==> src/rtl/serial_frame_transmitter.sv <==
// Framed serial transmitter: start(1), data MSB-first, optional parity, stop(s)=1, idle low.
// Define SERIAL_TX_BUFFER_EN to add a one-entry holding buffer for gapless back-to-back frames.
module serial_frame_transmitter #(
  parameter int DATA_W       = 7,
  parameter int PARITY       = 1,
  parameter int STOP_BITS    = 1,
  parameter int CLKS_PER_BIT = 1
) (
  input  logic              clk,
  input  logic              rst,
  input  logic [DATA_W-1:0] in_data,
  input  logic              in_valid,
  output logic              in_ready,
  output logic              serial_out,
  output logic              busy,
  output logic              tx_done
);

  localparam int PAR_EN    = (PARITY != 0) ? 1 : 0;
  localparam int REST_LEN  = DATA_W + PAR_EN + STOP_BITS;
  localparam int FRAME_LEN = 1 + REST_LEN;
  localparam int CNT_W     = (CLKS_PER_BIT > 1) ? $clog2(CLKS_PER_BIT) : 1;
  localparam int BIT_W     = $clog2(FRAME_LEN);
  localparam logic [CNT_W-1:0] BAUD_LAST = CNT_W'(CLKS_PER_BIT - 1);
  localparam logic [BIT_W-1:0] BIT_LAST  = BIT_W'(FRAME_LEN - 1);

  generate
    if (DATA_W < 1) begin : g_bad_data_w
      $error("serial_frame_transmitter: DATA_W must be >= 1");
    end
    if (PARITY < 0 || PARITY > 2) begin : g_bad_parity
      $error("serial_frame_transmitter: PARITY must be 0, 1 or 2");
    end
    if (STOP_BITS != 1 && STOP_BITS != 2) begin : g_bad_stop
      $error("serial_frame_transmitter: STOP_BITS must be 1 or 2");
    end
    if (CLKS_PER_BIT < 1) begin : g_bad_cpb
      $error("serial_frame_transmitter: CLKS_PER_BIT must be >= 1");
    end
  endgenerate

  // Everything after the start bit, built once at handshake so parity uses the captured word.
  logic [REST_LEN-1:0] in_rest;
  generate
    if (PARITY == 0) begin : g_no_par
      assign in_rest = {in_data, {STOP_BITS{1'b1}}};
    end else begin : g_par
      logic par_bit;
      assign par_bit = (PARITY == 2) ? ~^in_data : ^in_data;
      assign in_rest = {in_data, par_bit, {STOP_BITS{1'b1}}};
    end
  endgenerate

  typedef enum logic {IDLE, SHIFT} state_t;

  state_t              state_reg, state_next;
  logic [CNT_W-1:0]    baud_reg, baud_next;
  logic [BIT_W-1:0]    bit_reg, bit_next;
  logic [REST_LEN-1:0] shift_reg, shift_next;
  logic                serial_reg, serial_next;
  logic                accept;
`ifdef SERIAL_TX_BUFFER_EN
  logic [REST_LEN-1:0] buf_reg, buf_next;
  logic                buf_full_reg, buf_full_next;
`endif

  always_ff @(posedge clk or posedge rst) begin
    if (rst) begin
      state_reg    <= IDLE;
      baud_reg     <= '0;
      bit_reg      <= '0;
      shift_reg    <= '0;
      serial_reg   <= 1'b0;
`ifdef SERIAL_TX_BUFFER_EN
      buf_reg      <= '0;
      buf_full_reg <= 1'b0;
`endif
    end else begin
      state_reg    <= state_next;
      baud_reg     <= baud_next;
      bit_reg      <= bit_next;
      shift_reg    <= shift_next;
      serial_reg   <= serial_next;
`ifdef SERIAL_TX_BUFFER_EN
      buf_reg      <= buf_next;
      buf_full_reg <= buf_full_next;
`endif
    end
  end

  always_comb begin
    state_next  = state_reg;
    baud_next   = baud_reg;
    bit_next    = bit_reg;
    shift_next  = shift_reg;
    serial_next = serial_reg;
    tx_done     = 1'b0;
    busy        = (state_reg == SHIFT);
`ifdef SERIAL_TX_BUFFER_EN
    buf_next      = buf_reg;
    buf_full_next = buf_full_reg;
    in_ready      = !buf_full_reg;
`else
    in_ready      = (state_reg == IDLE);
`endif
    accept = in_valid && in_ready;

    case (state_reg)
      IDLE: begin
        serial_next = 1'b0;
        if (accept) begin
          state_next  = SHIFT;
          shift_next  = in_rest;
          serial_next = 1'b1;
          baud_next   = '0;
          bit_next    = '0;
        end
      end
      SHIFT: begin
        if (baud_reg != BAUD_LAST) begin
          baud_next = baud_reg + 1'b1;
        end else begin
          baud_next = '0;
          if (bit_reg != BIT_LAST) begin
            serial_next = shift_reg[REST_LEN-1];
            shift_next  = shift_reg << 1;
            bit_next    = bit_reg + 1'b1;
          end else begin
            tx_done  = 1'b1;
            bit_next = '0;
`ifdef SERIAL_TX_BUFFER_EN
            // Pending word (buffered or offered right now) starts with no idle gap.
            if (buf_full_reg) begin
              shift_next    = buf_reg;
              buf_full_next = 1'b0;
              serial_next   = 1'b1;
            end else if (accept) begin
              shift_next  = in_rest;
              serial_next = 1'b1;
            end else begin
              state_next  = IDLE;
              serial_next = 1'b0;
            end
`else
            state_next  = IDLE;
            serial_next = 1'b0;
`endif
          end
        end
`ifdef SERIAL_TX_BUFFER_EN
        if (accept && !tx_done) begin
          buf_next      = in_rest;
          buf_full_next = 1'b1;
        end
`endif
      end
      default: state_next = IDLE;
    endcase
  end

  assign serial_out = serial_reg;

endmodule

==> config.mk <==
export PLATFORM = ihp-sg13g2
export DESIGN_NAME = serial_frame_transmitter
export DESIGN_NICKNAME = d
export VERILOG_FILES = /design/src/rtl/serial_frame_transmitter.sv
export SDC_FILE = /design/constraint.sdc
export NUM_CORES = 1
export LEC_CHECK = 0
export BUFFER_PORTS_ARGS = -buffer_cell sg13g2_buf_2
export CAP_MARGIN = 15
export CELL_PAD_IN_SITES_DETAIL_PLACEMENT = 1
export CELL_PAD_IN_SITES_GLOBAL_PLACEMENT = 2
export CORE_AREA = 18 18 81 84
export CTS_BUF_LIST = sg13g2_buf_8 sg13g2_buf_16
export DETAILED_ROUTE_END_ITERATION = 10
export DIE_AREA = 0 0 99 102
export GPL_ROUTABILITY_DRIVEN = 0
export GPL_TIMING_DRIVEN = 1
export PLACE_DENSITY = 0.85
export SLEW_MARGIN = 0
export SYNTH_ARGS = -nofsm -noshare
export SYNTH_HDL_FRONTEND = slang
export SYNTH_SLANG_ARGS = --single-unit
==> constraint.sdc <==
create_clock -name clk -period 1.9 [get_ports clk]
set_input_delay 0.57 -clock clk [delete_from_list [all_inputs] [get_ports clk]]
set_output_delay 0.57 -clock clk [all_outputs]
set_load 0.03 [all_outputs]
==> reports/results.ini, run 1 <==
[run_status]
status=finished, final reports clean

[worst_hold_path]
hold_path_class=flop to flop

[pwr]
clkPwrFrac=0.215
p_sw_w=0.0002990
p_comb_frac=0.271
p_int_w=0.0009888
peakVddDrop_mv=5.015
cellLeakagePower_nw=150.1
swShare=0.2322
p_total_w=0.001288
power_density_nw_per_um2=788.8
p_seq_frac=0.514

[routing]
first_iter_violations=18
num_vias=506
totalWireLength_mm=2.229
detail-route-antenna-nets=0
dr.pass1.iters=3
via_per_inst=5.622
drc=0
drt-wirelength-per-cell_microns=24.77

[run]
max_cap_viol_count=0

[timing]
fin_crit_ps=1393
setup_viol=0
fmax_mhz=718.1
slew_headroom=0.9137
min_period_over_period=0.7329
hold_viol=0
final-max-slew-violation-count=0
drv_fanout=0
fin_setup_tns_ps=0
fin_skew_ps=1.698
rsz0062_at_grt=no
worstMarginPinSlew_ps=216.5

[setup_path]
worstPathArrival_ps=820
cp_data_required_time_ps=1330
path_class=flop to primary output
crit_path_end_kind=primary output
start_kind=flop
path_max_fanout=6

[floorplan]
die_y_microns=102
dieArea_sq_um=10100
core_sq_um=4010
die_w_microns=99
tap_cells=0
initial_core_util=0.3498
core.rowCount=17
pin_count=14

[global_routing]
grt-ovfl-total=0
grt_pass1_wl_mm=3.621
grt_pass1_vias=586
grt_start_max_net_pins=9
grt_antenna_before_repair=0
grt_usage=0.03577

[clock_network]
cts-root-buf=buf_8
clk-insertion-delay-late_ps=140
cts_hold_buf=0
cts_sinks=15
clock_path_buffers=2
clk_pin_slew_ps=20
cts_buffers=5
cts.htree.levels=2
cts_tree=built
cts_setup_buffers=0
cts_resized=0

[synthesis]
synth_comb_area_leader=multiplexers
synth_top_flop_cell=dfrbpq_1
muxShareOfSynthArea=0.1811
synth_largest_area_cell=dfrbpq_1
netlist.area_leader.share=0.5240
synth-compound-area-share=0.07628
synth-seq-cells=15
ys_types=19
yosys_warnings=1
synth_xor_area_frac=0.07245
synth.area.top_cells=dfrbpq_1 52%, mux2_1 18%, xnor2_1 6.2%
postSynthCellCount=70
syn-num-nets=80
synth_most_common_cell=dfrbpq_1
synth_simple_gate_area_frac=0.09962
synth.avg_cell_area_sq_um=20.04
synth_common_cells=15 x dfrbpq_1, 14 x mux2_1, 6 x inv_1, 6 x xnor2_1, 5 x nor2_1
netlist_area_sq_um=1403
ys_seq_area_frac=0.5240

[cells_and_area]
final_cell_area_sq_um=1633
utilization=0.4072
seq_area_sq_um=734.8
instances_no_fill=90
largest_register_ffs=9
drive_gt1_frac=0.2333
n_antenna_cell=0
fillers=275
nets=101
areaGrowthSynthToFinish_pct=16.43
multi_input_area_sq_um=602.4

[place]
dp.cells=84
portBuffers=13
dpl.hpwl_mm=1.836
dpl-instance-area_sq_um=1510

worst paths after layout:
check	start	end	slack, ps	cells past startpoint
worst max-delay path	bit_reg[0]	tx_done	510	3
worst min-delay path	shift_reg[1]	shift_reg[1]	310	2
worst max register to register	bit_reg[0]	shift_reg[8]	720	5
worst min register to register	shift_reg[1]	shift_reg[1]	310	2
max in group asynchronous	rst	shift_reg[5]	810	3
min in group asynchronous	rst	busy	810	2
worst max-delay path, stage by stage (launching register included):
cell and delay, ps:
dfrbpq_1 240, nor2b_2 160, and3_2 170, buf_2 120
metrics by stage:
step	hold slack (ps)	setup WS (ps)
3_5_place_dp	309.4	417.4
6_report	306.4	507.5
2_1_floorplan	279.1	706.7
3_3_place_gp	299.3	449.0
4_1_cts	314.3	500.1
5_1_grt	331.3	453.7
placed cells by master (no fill, tap or decap):
cell type / count
a21o_1: 2
a21oi_1: 1
a221oi_1: 1
a22oi_1: 2
and3_2: 1
buf_1: 3
buf_2: 13
buf_8: 5
dfrbpq_1: 15
inv_1: 7
mux2_1: 14
nand2_1: 4
nand2b_1: 2
nor2_1: 5
nor2b_2: 2
nor3_1: 1
o21ai_1: 4
or2_1: 1
xnor2_1: 6
xor2_1: 1
routing by layer:
layer   vias up  GRT usage  part of all wire  wire length (microns)
Metal1      289          -                 -                      -
Metal2      217    0.08745              0.56                   1256
Metal3        0    0.05834              0.44                    972
Metal4        0          0                 0                      0
Metal5        -          0                 0                      0
final cells by class:
| cell class | count | area share |
|---|---|---|
| inverters | 6 | 0.02000 |
| flip-flops and latches | 15 | 0.4500 |
| repair buffers | 16 | 0.08556 |
| clock inverters | 1 | 0.003333 |
| clock buffers | 5 | 0.07222 |
| multi-input cells | 47 | 0.3689 |
logic make-up (layout without fill, tap and decap cells):
logic type	count (synthesis)	after routing
xor gates and xnor gates	7	7
and+or+nand+nor	16	16
AOI/OAI and AO/OA	10	10
DFF	15	15
buffers and inverters	8	28
muxes	14	14
power by group through the flow:
stage | logic (W) | registers, W | clock network (W)
finish | 0.000349 | 0.000662 | 0.000277
global route | 0.000384 | 0.000677 | 0.000299
CTS | 0.000352 | 0.000666 | 0.000282
detailed placement | 0.000354 | 0.000665 | 0
global placement | 0.000337 | 0.000667 | 0
floorplan | 0.000283 | 0.000659 | 0
Power figures use the tool's default switching activity.
==> inputs of run 2 (changes only) <==
ABC_AREA = 1   (was default)
CORE_AREA = default   (was 18 18 81 84)
CORE_UTILIZATION = 36   (was default)
DIE_AREA = default   (was 0 0 99 102)
PLACE_DENSITY = 0.89   (was 0.85)
clock period = 1.45 ns   (was 1.9 ns; I/O delays follow)
==> reports/results.ini, run 2 <==
[routing]
via_per_inst=5.833
dr.pass1.iters=4
detail-route-antenna-nets=0
totalWireLength_mm=2.544
drt-wirelength-per-cell_microns=22.32
first_iter_violations=5
drc=0
num_vias=665

[run]
max_cap_viol_count=0

[global_routing]
grt_antenna_before_repair=0
grt_pass1_wl_mm=4.312
grt-ovfl-total=0
grt_pass1_vias=700
grt_start_max_net_pins=9
grt_usage=0.04268

[setup_path]
slowest_stage=dfrbpq_1
cp_data_required_time_ps=1020
worstPathArrival_ps=780
path_class=flop to primary output
path_max_fanout=5
cp_cell_sequence=nand4_1, nor2_1, buf_2
max_stage_delay_ps=220
start_kind=flop
crit_path_end_kind=primary output

[synthesis]
synth.area.top_cells=dfrbpq_1 50%, o21ai_1 7.4%, nand2_1 6.4%
synth_common_cells=15 x dfrbpq_1, 13 x nand2_1, 12 x o21ai_1, 10 x a21oi_1, 10 x nor2_1
synth.avg_cell_area_sq_um=15.82
netlist_area_sq_um=1471
synth-seq-cells=15
synth_most_common_cell=dfrbpq_1
postSynthCellCount=93
synth_top_flop_cell=dfrbpq_1
syn-num-nets=103
netlist.area_leader.share=0.4994
ys_types=20
yosys_warnings=1
synth_largest_area_cell=dfrbpq_1
ys_seq_area_frac=0.4994

[timing]
min_period_over_period=0.8348
fin_setup_tns_ps=0
worstMarginPinSlew_ps=206.6
rsz0062_at_grt=no
fin_skew_ps=0.9414
fmax_mhz=826.1
setup_viol=0
fin_ws_ps=239.6
hold_viol=0
slew_headroom=0.9176
fin_crit_ps=1210
drv_fanout=0
final-max-slew-violation-count=0

[place]
dpl.hpwl_mm=2.068
dpl_worst_slack_ps=305.8
dpl-instance-area_sq_um=1589
dp.cells=108
portBuffers=13

[clock_network]
cts_buffers=5
cts_tree=built
clk-insertion-delay-late_ps=140
cts_hold_buf=0
cts_setup_buffers=0
cts-root-buf=buf_8
clock_path_buffers=2
cts_sinks=15
cts_resized=0
clk_pin_slew_ps=20
cts.htree.levels=2

[run_status]
status=finished, final reports clean

[floorplan]
pin_count=14
die_w_microns=98.94
tap_cells=0
dieArea_sq_um=9788
die_y_microns=98.94
core_sq_um=3832
core.rowCount=16
initial_core_util=0.3840

[pwr]
cellLeakagePower_nw=128.2
power_density_nw_per_um2=1038
p_total_w=0.001777
peakVddDrop_mv=3.053

[cells_and_area]
final_cell_mix=15 x dfrbpq_1, 14 x buf_2, 13 x nand2_1
final_cell_area_sq_um=1713
fillers=286
instances_no_fill=114
n_antenna_cell=0
drive_gt1_frac=0.2368
areaGrowthSynthToFinish_pct=16.40
seq_area_sq_um=734.8
largest_register_ffs=9
final_common_cell=dfrbpq_1
multi_input_area_sq_um=658.6
nets=125

[worst_hold_path]
hold_path_class=flop to flop

## run 2: cell count changes after synthesis, moves of 3 or more
cell,change
nand2_2,+3
nand2b_1,+3
a21oi_1,+9
nor2_1,+5
o21ai_1,+8
nand2_1,+9
mux2_1,-14
## run 2: layer usage
metal	wire, microns	track usage
Metal2	1550	0.1160
Metal3	990	0.06171
Metal4	2	0
Metal5	0	0
## run 2: power breakdown
group          internal, W  switching, W  total (W)
registers         0.000836     0.0000891   0.000926
logic             0.000195      0.000285   0.000480
clock network     0.000255      0.000116   0.000371
total              0.00129      0.000491    0.00178
## run 2: cell type report
type / count / area share
sequential: 15 / 0.4290
inverter: 7 / 0.02754
clock inverter: 1 / 0.003178
clock buffer: 5 / 0.06886
multi-input combinational: 69 / 0.3845
timing repair buffer: 17 / 0.08686
## run 2: kinds of logic (layout without fill, tap and decap cells)
logic type             Yosys count  count (layout)  synth area share
flip-flops                      15              15            0.4994
XOR/XNOR                         8               8           0.07891
buffers and inverters            9              30           0.05302
AND/OR/NAND/NOR                 36              36            0.2022
AO/OA/AOI/OAI                   24              24            0.1529
multiplexers                     1               1           0.01356
## run 2: critical path, delay by kind of cell, from the launching register on
kind / cells / cell delay (ps)
buf+inv: 1 / 130
simple gates: 2 / 290
flops: 1 / 220
## run 2: per-stage QoR
stage / hold WS (ps) / util
3_5_place_dp: 300.4 / 0.4148
4_1_cts: 308.0 / 0.4470
5_1_grt: 326.2 / 0.4470
3_3_place_gp: 296.1 / 0.4148
6_report: 305.6 / 0.4470
2_1_floorplan: 277.7 / -
## run 2: final timing paths
kind | start | end | slack (ps) | depth (start not counted)
hold / removal | shift_reg[6] | shift_reg[6] | 310 | 2
setup reg to reg | bit_reg[0] | shift_reg[4] | 360 | 6
max in group asynchronous | rst | bit_reg[0] | 570 | 3
setup / recovery | bit_reg[0] | tx_done | 240 | 3
hold reg to reg | shift_reg[6] | shift_reg[6] | 310 | 2
min in group asynchronous | rst | shift_reg[3] | 670 | 2
